==> config.mk <==
export PLATFORM = ihp-sg13g2
export DESIGN_NAME = sipo_ones_rx
export DESIGN_NICKNAME = d
export VERILOG_FILES = /design/src/rtl/sipo_ones_rx.sv
export SDC_FILE = /design/constraint.sdc
export NUM_CORES = 1
export LEC_CHECK = 0
export BUFFER_PORTS_ARGS = -buffer_cell sg13g2_buf_2
export CORE_ASPECT_RATIO = 0.9
export CORE_MARGIN = 25
export CORE_UTILIZATION = 55
export CTS_CLUSTER_DIAMETER = 60
export DETAILED_ROUTE_END_ITERATION = 10
export GPL_TIMING_DRIVEN = 0
export PLACE_DENSITY_LB_ADDON = 0.3
export SLEW_MARGIN = 40
export SYNTH_ARGS = -nofsm -noshare
export SYNTH_HDL_FRONTEND = slang
export SYNTH_SLANG_ARGS = --single-unit
==> constraint.sdc <==
create_clock -name clk -period 1.7 [get_ports clk]
set_clock_uncertainty 0.2 [all_clocks]
set_input_delay 0.085 -clock clk [delete_from_list [all_inputs] [get_ports clk]]
set_output_delay 0.085 -clock clk [all_outputs]
set_load 0.01 [all_outputs]
==> src/rtl/sipo_ones_rx.sv <==
// Serial-in/parallel-out byte receiver that also reports the popcount of each completed byte.
// Optional even-parity bit after the data byte is enabled by defining PARITY_CHECK_EN.
module sipo_ones_rx #(
  parameter int unsigned MSB_FIRST = 1
) (
  input  logic       clk,
  input  logic       rst,
  input  logic       en,
  input  logic       clr,
  input  logic       sin,
  input  logic       sin_valid,
  output logic [7:0] data,
  output logic [3:0] ones,
  output logic       data_valid,
  output logic       busy,
  output logic       parity_err
);

  localparam int unsigned DW = 8;
  localparam int unsigned CW = 3;
  localparam int unsigned OW = 4;

  typedef enum logic [1:0] {
    IDLE  = 2'd0,
    SHIFT = 2'd1
`ifdef PARITY_CHECK_EN
    ,PAR  = 2'd2
`endif
  } state_e;

  state_e          state_q, state_d;
  logic [DW-1:0]   sreg_q, sreg_d;
  logic [CW-1:0]   cnt_q, cnt_d;
  logic [OW-1:0]   acc_q, acc_d;
  logic [DW-1:0]   data_q, data_d;
  logic [OW-1:0]   ones_q, ones_d;
  logic            dv_q, dv_d;
  logic            busy_q, busy_d;

  logic            accept_c;
  logic            last_bit_c;
  logic [DW-1:0]   sreg_shift_c;
  logic [OW-1:0]   acc_inc_c;

  assign accept_c     = en & sin_valid & ~clr;
  assign last_bit_c   = (state_q == SHIFT) && (cnt_q == CW'(DW - 1));
  assign sreg_shift_c = (MSB_FIRST != 0) ? {sreg_q[DW-2:0], sin} : {sin, sreg_q[DW-1:1]};
  assign acc_inc_c    = acc_q + OW'(sin);

  // State and datapath registers
  always_ff @(posedge clk or posedge rst) begin
    if (rst) begin
      state_q <= IDLE;
      sreg_q  <= '0;
      cnt_q   <= '0;
      acc_q   <= '0;
      data_q  <= '0;
      ones_q  <= '0;
      dv_q    <= 1'b0;
      busy_q  <= 1'b0;
    end else begin
      state_q <= state_d;
      sreg_q  <= sreg_d;
      cnt_q   <= cnt_d;
      acc_q   <= acc_d;
      data_q  <= data_d;
      ones_q  <= ones_d;
      dv_q    <= dv_d;
      busy_q  <= busy_d;
    end
  end

  // Next-state logic; clr wins over any accepted bit
  always_comb begin
    state_d = state_q;
    if (clr) begin
      state_d = IDLE;
    end else if (accept_c) begin
      case (state_q)
        IDLE:  state_d = SHIFT;
        SHIFT: begin
          if (last_bit_c) begin
`ifdef PARITY_CHECK_EN
            state_d = PAR;
`else
            state_d = IDLE;
`endif
          end
        end
`ifdef PARITY_CHECK_EN
        PAR:   state_d = IDLE;
`endif
        default: state_d = IDLE;
      endcase
    end
  end

  // Datapath and output next values
  always_comb begin
    sreg_d = sreg_q;
    cnt_d  = cnt_q;
    acc_d  = acc_q;
    data_d = data_q;
    ones_d = ones_q;
    dv_d   = 1'b0;
    busy_d = (state_d != IDLE);
    if (clr) begin
      sreg_d = '0;
      cnt_d  = '0;
      acc_d  = '0;
`ifdef PARITY_CHECK_EN
    end else if (accept_c && state_q == PAR) begin
      // Parity bit: publish the held byte, never count this bit
      data_d = sreg_q;
      ones_d = acc_q;
      dv_d   = 1'b1;
      sreg_d = '0;
      cnt_d  = '0;
      acc_d  = '0;
    end else if (accept_c && last_bit_c) begin
      sreg_d = sreg_shift_c;
      acc_d  = acc_inc_c;
      cnt_d  = '0;
`else
    end else if (accept_c && last_bit_c) begin
      data_d = sreg_shift_c;
      ones_d = acc_inc_c;
      dv_d   = 1'b1;
      sreg_d = '0;
      cnt_d  = '0;
      acc_d  = '0;
`endif
    end else if (accept_c) begin
      sreg_d = sreg_shift_c;
      cnt_d  = cnt_q + CW'(1);
      acc_d  = acc_inc_c;
    end
  end

`ifdef PARITY_CHECK_EN
  logic perr_q, perr_d;

  // Even parity over data plus parity bit, latched only at completion
  always_comb begin
    perr_d = perr_q;
    if (!clr && accept_c && state_q == PAR) begin
      perr_d = (^sreg_q) ^ sin;
    end
  end

  always_ff @(posedge clk or posedge rst) begin
    if (rst) begin
      perr_q <= 1'b0;
    end else begin
      perr_q <= perr_d;
    end
  end

  assign parity_err = perr_q;
`else
  assign parity_err = 1'b0;
`endif

  assign data       = data_q;
  assign ones       = ones_q;
  assign data_valid = dv_q;
  assign busy       = busy_q;

endmodule

==> metrics.txt, run 1 <==
outcome=completed; Mapped Area=2420 um^2; number of ports placed on the die boundary=21; Bufs on Longest Clock Path=2; CP max stage delay=340 ps; number of buffers created by CTS=9; Metal4 wirelength from detailed routing=79 um; required time reported for the critical path endpoint=1600 ps; Post-Route WL=3.98 mm; share of the cycle needed by the critical path after routing=86.5%; most frequent cell on the critical path=sg13g2_buf_1; count of final setup violators=0; smallest setup slack after layout=230 ps; type of the worst setup path=primary input to register; IR drop worst, VDD=4.11 mV; final global-route overflow total=0; proportion of synthesized chip area in sequential cells=60.8%; Std-Cell Rows=16; most repeated cell in the gate-level netlist after synthesis=sg13g2_dfrbpq_1; First DRT Iteration DRCs=81; CTS clk-pin slew, worst paths=50 ps; layout overhead on the synthesized area=17.2%; number of max-cap violations=0; overall fraction of global-route tracks in use=4.65%; TritonCTS clock tree=done; Chip Width=120 um; number of warning messages in the yosys log=1; slowest stage cell on the critical path=sg13g2_dlygate4sd3_1; length of routed wiring on Metal2=2.10 mm; highest net fanout along the worst path=8; wire length per cell=23.4 um; global-route wire length before repair=6.64 mm; minimum setup slack after placement=-68.8 ps; number of iterations in the first detailed-routing pass=4; Worst Hold Launch=sin_valid; die area=13,500 um^2; max-fanout violation count=0; number of pins exceeding their max-slew limit in the final report=0; cell at the root of the clock tree=sg13g2_buf_2; initial standard-cell utilization of the core=57.8%; number of antenna violations at the first check in global routing=0; ranking of synthesized cells by area=sg13g2_dfrbpq_1 61%, sg13g2_a21oi_1 6.4%, sg13g2_mux2_2 5.8%, sg13g2_nand2_1 4.2%, sg13g2_nand3_1 3.8%; largest net degree at the start of global routing=9; overall power after layout=1.30 mW; layout cell share with drive strength beyond 1=21.8%; placed wire-length estimate=2.98 mm; cell taking the most area after synthesis=sg13g2_dfrbpq_1; leading cell types by count after synthesis=30 x sg13g2_dfrbpq_1, 17 x sg13g2_a21oi_1, 14 x sg13g2_nand2_1, 10 x sg13g2_nand3_1; Post-Synthesis Net Count=130; core outline area=4180 um^2; type of destination of the critical path=register; Post-Synthesis Cells=124; dominant register cell in the synthesized netlist=sg13g2_dfrbpq_1; Critical Path Source Type=primary input; Cell variety after synth=21; antenna diode count=0; final weighted congestion in routability-driven placement=0.505; total via count after detailed routing=973; Mapped Avg Cell Area=19.5 um^2; number of synthesized register bits=30; Clk Latency, worst-skew pair=220 ps; portion of synthesized cell area occupied by the leading cell type=60.8%; number of vias per cell=5.72; post-detailed-route DRC marker count=0; critical path cell sequence=dlygate4sd3_1, buf_2, nand2_2, buf_1, nor4_2, buf_1, mux2_2; Clock H-tree levels=3; tap cell count=0; origin of the worst setup path=en; leakage power=98.7 nW; Worst Hold Class=primary input to register; Relative slew margins=90.8%; fin nets=176; vias in the first global route=1,074; worst-case hold slack=20.5 ps; startpoint of the most critical register-to-register path=cnt_q[1]; Chip Height=113 um; power per cell area=457 nW/um^2; post-route antenna net violation count=0; maximum achievable frequency=0.680 GHz; Port Buffer Count=18; unrepaired setup endpoints after global routing=no; TritonCTS sink count=30; DR WL Metal3=1.80 mm; arrival time at the worst endpoint=1370 ps; slew of the pin with the lowest slew margin=229 ps; Final Hold Viols=0; min Tclk post-route=1470 ps
## layout make-up
class	count	area, um^2
clock buffer	9	81.6
fill	209	1350
clock inverter	2	10.9
sequential	30	1470
tie	1	7.26
timing repair buffer	35	323
multi-input combinational	83	856
buffer	7	67.1
inverter	3	16.3
## worst max-delay path: cells and delay by family
family | cells | cell delay, ps
buf+inv | 4 | 820
simple gates | 2 | 240
mux | 1 | 220
## per-stage QoR
stage / cells / cell area [um^2] / TNS (ps) / utilization [%]
2_1_floorplan: 124 / 2420 / 0 / -
5_1_grt: 170 / 2830 / 0 / 67.8
3_5_place_dp: 154 / 2670 / -92.9 / 63.8
4_1_cts: 170 / 2830 / 0 / 67.8
6_report: 170 / 2830 / 0 / 67.8
3_3_place_gp: 142 / 2580 / 0 / 61.7
## worst paths after layout
check	end	slack, ps	cells past startpoint
max	data[7]	230	7
min reg2reg	ones[0]	110	2
min in group asynchronous	state_q[1]	30	3
max reg2reg	data[7]	230	4
min	cnt_q[1]	20	5
max in group asynchronous	ones[0]	790	5
## layout by cell type, fill, tap and decap left out
cell type,count
sg13g2_nor4_2,1
sg13g2_nand2_1,14
sg13g2_nor2_1,7
sg13g2_dlygate4sd3_1,4
sg13g2_nor3_1,5
sg13g2_mux2_1,1
sg13g2_a21oi_1,17
sg13g2_and2_1,4
sg13g2_mux2_2,7
sg13g2_nand2_2,1
sg13g2_xnor2_1,2
sg13g2_xor2_1,5
sg13g2_buf_2,27
sg13g2_buf_1,19
sg13g2_nor2b_1,1
sg13g2_dfrbpq_1,30
sg13g2_inv_1,5
sg13g2_nand4_1,2
sg13g2_nand3_1,10
sg13g2_tielo,1
sg13g2_o21ai_1,5
sg13g2_nand2b_1,1
sg13g2_buf_8,1
## report_power, final
part | switching (mW) | internal [mW]
clock | 0.152 | 0.107
combinational | 0.0349 | 0.0255
sequential | 0.00821 | 0.968
## layer usage
layer   GRT usage (%)  vias up  part of all wire [%]
Metal2           11.7      428                    53
Metal4              0        0                   2.0
Metal5              0        -                     0
Metal1              -      534                     -
Metal3           7.43       11                    45
## kinds of logic (layout without fill, tap and decap cells)
| kind of cell | Yosys count | count (layout) | synth area share, % |
|---|---|---|---|
| xor+xnor | 7 | 7 | 4.20 |
| other cells | 1 | 1 | 0.300 |
| mux | 8 | 8 | 6.53 |
| flops | 30 | 30 | 60.8 |
| buf+inv | 10 | 56 | 3.45 |
| simple gates | 46 | 46 | 16.4 |
| compound gates | 22 | 22 | 8.26 |
## state kept, by name, summed over array words and instances, names as in the netlist
signal	count
data	8
cnt_q	3
busy	1
ones	4
data_valid	1
sreg_q	7
state_q	2
acc_q	4
## what timing repair did
action,CTS,global route
hold buffers,4,0
resized for setup,0,0
setup buffers,1,0
setup endpoints to repair,5,0
endpoints found under the hold margin,10,0
Note: power is estimated with default switching activity, not from simulation.
==> inputs of run 2 (changes only) <==
--- a/config.mk
+++ b/config.mk
@@ -6,9 +6,11 @@
 export NUM_CORES = 1
 export LEC_CHECK = 0
 export BUFFER_PORTS_ARGS = -buffer_cell sg13g2_buf_2
+export CELL_PAD_IN_SITES_DETAIL_PLACEMENT = 0
+export CELL_PAD_IN_SITES_GLOBAL_PLACEMENT = 2
 export CORE_ASPECT_RATIO = 0.9
 export CORE_MARGIN = 25
-export CORE_UTILIZATION = 55
+export CORE_UTILIZATION = 38
 export CTS_CLUSTER_DIAMETER = 60
 export DETAILED_ROUTE_END_ITERATION = 10
 export GPL_TIMING_DRIVEN = 0
==> constraint.sdc (replaced) <==
create_clock -name clk -period 1.7 [get_ports clk]
set_clock_uncertainty 0.2 [all_clocks]
set_input_delay 0.085 -clock clk [delete_from_list [all_inputs] [get_ports clk]]
set_output_delay 0.085 -clock clk [all_outputs]
set_load 0.05 [all_outputs]
==> run 2 against run 1 <==
Against the previous run: sequential share of layout area down 1.0 points; count of clock-buffer cells in the layout is the same; combinational power is 16% higher; wire length up 8.7%; total power is 9.1% higher; highest routed layer unchanged; register-to-register slack about the same; critical endpoint is now ones[0].
==> metrics.txt, run 2 (same netlist as run 1, synthesis figures left out) <==
cell count of the worst hold path=5; final weighted congestion in routability-driven placement=0.493; fin nets=176; Critical Path Source Type=register; total via count after detailed routing=1,010; R2R Path End=ones[0]; Port Buffer Count=18; arrival time at the worst endpoint=1350 ps; number of iterations in the first detailed-routing pass=4; tap cell count=0; layout overhead on the synthesized area=19.6%; Worst Hold Class=primary input to register; Clock H-tree levels=3; Post-Route WL=4.32 mm; critical path cell sequence=nand4_1, nor4_2, buf_2, buf_8, buf_1, nor2_1, a21oi_1; slowest stage cell on the critical path=sg13g2_nand4_1; final cell area excluding filler cells=2890 um^2; power per cell area=489 nW/um^2; FILL cells=346; CP max stage delay=240 ps; highest net fanout along the worst path=8; antenna diode count=0; smallest setup slack after layout=234 ps; Worst Hold Launch=sin_valid; Final Hold Viols=0; number of pins exceeding their max-slew limit in the final report=0; minimum setup slack after placement=-2.00 ps; leading cell type in the layout, fill and taps excluded=sg13g2_dfrbpq_1; placed wire-length estimate=3.17 mm; Cells after DPL=153; cell at the root of the clock tree=sg13g2_buf_4; count of cells resized by post-cts repair=0; TritonCTS clock tree=done; worst-case hold slack=4.57 ps; number of vias per cell=5.94; layout cell share with drive strength beyond 1=22.9%; commonest cells after routing, fill and taps aside=30 x sg13g2_dfrbpq_1, 19 x sg13g2_buf_2, 17 x sg13g2_buf_1, 17 x sg13g2_a21oi_1, 14 x sg13g2_nand2_1; maximum achievable frequency=0.682 GHz; number of flip-flops under the largest register name=8; die area=16,800 um^2; number of ports placed on the die boundary=21; largest net degree at the start of global routing=9; number of buffers created by CTS=9; total negative setup slack=0 ps; post-placement cell area=2660 um^2; type of the worst setup path=register to register; vias in the first global route=1,109; overall fraction of global-route tracks in use=3.84%; length in cells of the worst reg-to-reg path=7; length of routed wiring on Metal2=2.26 mm; slew of the pin with the lowest slew margin=225 ps; final global-route overflow total=0; outcome=completed; CTS clk-pin slew, worst paths=40 ps; overall power after layout=1.41 mW; startpoint of the most critical register-to-register path=cnt_q[0]; Chip Width=134 um; core outline area=6000 um^2; leakage power=209 nW; final core area utilization=48.2%; First DRT Iteration DRCs=51; share of the cycle needed by the critical path after routing=86.3%; TritonCTS sink count=30; register cell area after layout=1470 um^2; Layout Cells excl Fill=170; required time reported for the critical path endpoint=1590 ps; post-detailed-route DRC marker count=0; count of final setup violators=0; min Tclk post-route=1470 ps; Metal4 wirelength from detailed routing=37 um; DR WL Metal3=2.03 mm; Chip Height=126 um; number of max-cap violations=0; initial standard-cell utilization of the core=40.3%; post-route antenna net violation count=0; Multi-input gate area=856 um^2; number of antenna violations at the first check in global routing=0; Clk Latency, worst-skew pair=210 ps; unrepaired setup endpoints after global routing=no; minimum setup slack among reg-to-reg paths=230 ps; Bufs on Longest Clock Path=2; global-route wire length before repair=7.04 mm; wire length per cell=25.4 um; Relative slew margins=91.0%; type of destination of the critical path=register; IR drop worst, VDD=2.42 mV; Std-Cell Rows=19; Hold Path End=acc_q[2]; max-fanout violation count=0
==> run 2: critical path, delay by kind of cell (launching register included) <==
| kind | cells | cell delay (ps) |
|---|---|---|
| buf+inv | 3 | 360 |
| simple gates | 3 | 490 |
| compound gates | 1 | 70 |
| flops | 1 | 230 |
==> run 2: final cells by class <==
class / instances / area share, %
buffer: 7 / 2.32
clock buffer: 9 / 4.52
clock inverter: 2 / 0.377
inverter: 3 / 0.565
multi-input combinational: 83 / 29.6
sequential: 30 / 50.8
tie: 1 / 0.251
timing repair buffer: 35 / 11.5
==> run 2: how the worst max path moves through the flow <==
stage / from / endpoint / slack [ps]
2_1_floorplan: cnt_q[0] / data[0] / 290
3_3_place_gp: cnt_q[0] / data[0] / 80
3_5_place_dp: cnt_q[0] / ones[0] / -2
4_1_cts: en / ones[0] / 280
5_1_grt: cnt_q[0] / ones[1] / 110
6_report: cnt_q[0] / ones[0] / 230
==> run 2: report_power, final <==
group | total (mW) | internal, mW | switching, mW
Combinational | 0.0702 | 0.0254 | 0.0448
Sequential | 0.979 | 0.971 | 0.00801
Clock | 0.364 | 0.197 | 0.167
Total | 1.41 | 1.19 | 0.220
==> run 2: timing repair <==
action / CTS / global route
hold buffers: 4 / 0
hold endpoints to repair: 9 / 0
setup buffers: 2 / 0
setup endpoints to repair: 4 / 0
==> run 2: metal layers <==
metal,GRT usage (%),part of all wire (%)
Metal2,9.18,52
Metal3,6.45,47
Metal4,0,0.86
Metal5,0,0
==> inputs of run 3 (changes only) <==
--- a/config.mk
+++ b/config.mk
@@ -14,7 +14,7 @@
 export CTS_CLUSTER_DIAMETER = 60
 export DETAILED_ROUTE_END_ITERATION = 10
 export GPL_TIMING_DRIVEN = 0
-export PLACE_DENSITY_LB_ADDON = 0.3
+export PLACE_DENSITY = 0.76
 export SLEW_MARGIN = 40
 export SYNTH_ARGS = -nofsm -noshare
 export SYNTH_HDL_FRONTEND = slang
==> run 3 against run 2 <==
Against the previous run: hold slack improved by 5.9 ps; count of clock-buffer cells in the layout did not move; global-route usage rose by 0.066 points; core utilization rose by 0.30 points; sequential share of layout area fell by 0.32 points; highest routed layer unchanged; final cell count rose by 1.2%; first-iteration DRC count rose by 53%; wire length rose by 1.6%; register-to-register slack barely moved; clock power barely moved; sequential cell count did not move.
==> metrics.txt, run 3 (same netlist as run 1, synthesis figures left out) <==
share of the cycle needed by the critical path after routing=93.1%; global-route wire length before repair=7.03 mm; TritonCTS sink count=30; CP max stage delay=370 ps; number of iterations in the first detailed-routing pass=4; Net Switching=0.223 mW; Critical Path Source Type=primary input; Clock power frac=25.8%; number of buffers created by CTS=9; min Tclk post-route=1580 ps; maximum achievable frequency=0.632 GHz; TritonCTS clock tree=done; Post-Route WL=4.39 mm; count of final setup violators=0; Clk Latency, worst-skew pair=220 ps; worst-case hold slack=10.4 ps; wire length per cell=25.5 um; Chip Height=126 um; layout cell share with drive strength beyond 1=22.7%; Final Hold Viols=0; Worst Hold Class=primary input to register; arrival time at the worst endpoint=1490 ps; antenna diode count=0; final weighted congestion in routability-driven placement=0.493; type of the worst setup path=primary input to register; final global-route overflow total=0; initial standard-cell utilization of the core=40.3%; First DRT Iteration DRCs=78; highest net fanout along the worst path=8; tap cell count=0; outcome=completed; Internal=1.19 mW; max-fanout violation count=0; IR drop worst, VDD=2.18 mV; Sw Share=15.7%; commonest cells after routing, fill and taps aside=30 x sg13g2_dfrbpq_1, 20 x sg13g2_buf_2, 18 x sg13g2_buf_1; number of vias per cell=5.72; Bufs on Longest Clock Path=2; vias in the first global route=1,115; placed wire-length estimate=3.20 mm; minimum setup slack after placement=-61.0 ps; fin nets=178; origin of the worst setup path=en; smallest setup slack after layout=118 ps; CTS clk-pin slew, worst paths=40 ps; post-route antenna net violation count=0; slowest stage cell on the critical path=sg13g2_dlygate4sd3_1; power per cell area=487 nW/um^2; unrepaired setup endpoints after global routing=no; die area=16,800 um^2; number of flip-flops under the largest register name=8; slew of the pin with the lowest slew margin=254 ps; critical path cell sequence=dlygate4sd3_1, buf_2, and2_1, buf_1, buf_1, nand3_1, a21oi_1, dlygate4sd3_1; total via count after detailed routing=983; leading cell type in the layout, fill and taps excluded=sg13g2_dfrbpq_1; largest net degree at the start of global routing=9; post-detailed-route DRC marker count=0; type of destination of the critical path=register; Relative slew margins=89.9%; layout overhead on the synthesized area=20.3%; Std-Cell Rows=19; Worst Hold Launch=sin_valid; number of pins exceeding their max-slew limit in the final report=0; number of antenna violations at the first check in global routing=0; portion of total power attributed to combinational logic=5.0%; number of ports placed on the die boundary=21; Clock H-tree levels=3; required time reported for the critical path endpoint=1600 ps; number of max-cap violations=0; leakage power=204 nW; portion of total power attributed to sequential cells=69.1%; Chip Width=134 um; cell at the root of the clock tree=sg13g2_buf_4; Port Buffer Count=18; startpoint of the most critical register-to-register path=cnt_q[1]; core outline area=6000 um^2; overall fraction of global-route tracks in use=3.90%
## run 3: metrics by stage
step	util (%)	cells	area, um^2	power (mW)	TNS (ps)
finish	48.5	172	2910	1.42	0
global route	48.5	172	2910	1.46	0
CTS	48.5	172	2910	1.43	0
detailed placement	44.5	154	2670	1.06	-65.2
global placement	43.0	142	2580	1.05	0
floorplan	-	124	2420	1.03	0
## run 3: layout make-up
type	count	area, um^2
Clock buffer	9	131
Clock inverter	2	10.9
Inverter	3	16.3
Fill cell	367	3090
Buffer	7	67.1
Timing Repair Buffer	37	350
Tie cell	1	7.26
Sequential cell	30	1470
Multi-Input combinational cell	83	856
## run 3: path summary, 6_finish.rpt
check                                  to  slack (ps)  cells past startpoint
worst min register to register  sreg_q[6]         110                      2
worst min-delay path             cnt_q[1]          10                      5
max in group asynchronous            busy         600                      5
min in group asynchronous         data[7]         380                      4
worst max-delay path            sreg_q[5]         120                      8
worst max register to register    data[0]         240                      6
## run 3: critical path: cells and delay by family
family	cells	cell delay, ps
buf+inv	5	1100
simple gates	2	220
compound gates	1	90
## run 3: repair_timing
item / 4_1_cts / 5_1_grt
gates resized for setup: 0 / 0
setup buffers: 2 / 0
endpoints found under the hold margin: 10 / 0
endpoints found under the setup margin: 5 / 0
hold buffers: 5 / 0
## run 3: per-layer routing
metal   wire, um  global-route usage, %  part of all wire [%]  vias to the layer above
Metal5         0                      0                     0                        -
Metal4        19                      0                  0.43                        0
Metal3      2040                   6.26                    47                        4
Metal2      2330                   9.73                    53                      434
Metal1         -                      -                     -                      545
## run 3: power groups by stage
stage | Combinational [mW] | Clock (mW) | Sequential, mW
detailed placement | 0.0661 | 0 | 0.990
floorplan | 0.0326 | 0 | 0.997
finish | 0.0711 | 0.366 | 0.979
CTS | 0.0723 | 0.377 | 0.979
global route | 0.0795 | 0.405 | 0.980
global placement | 0.0592 | 0 | 0.990
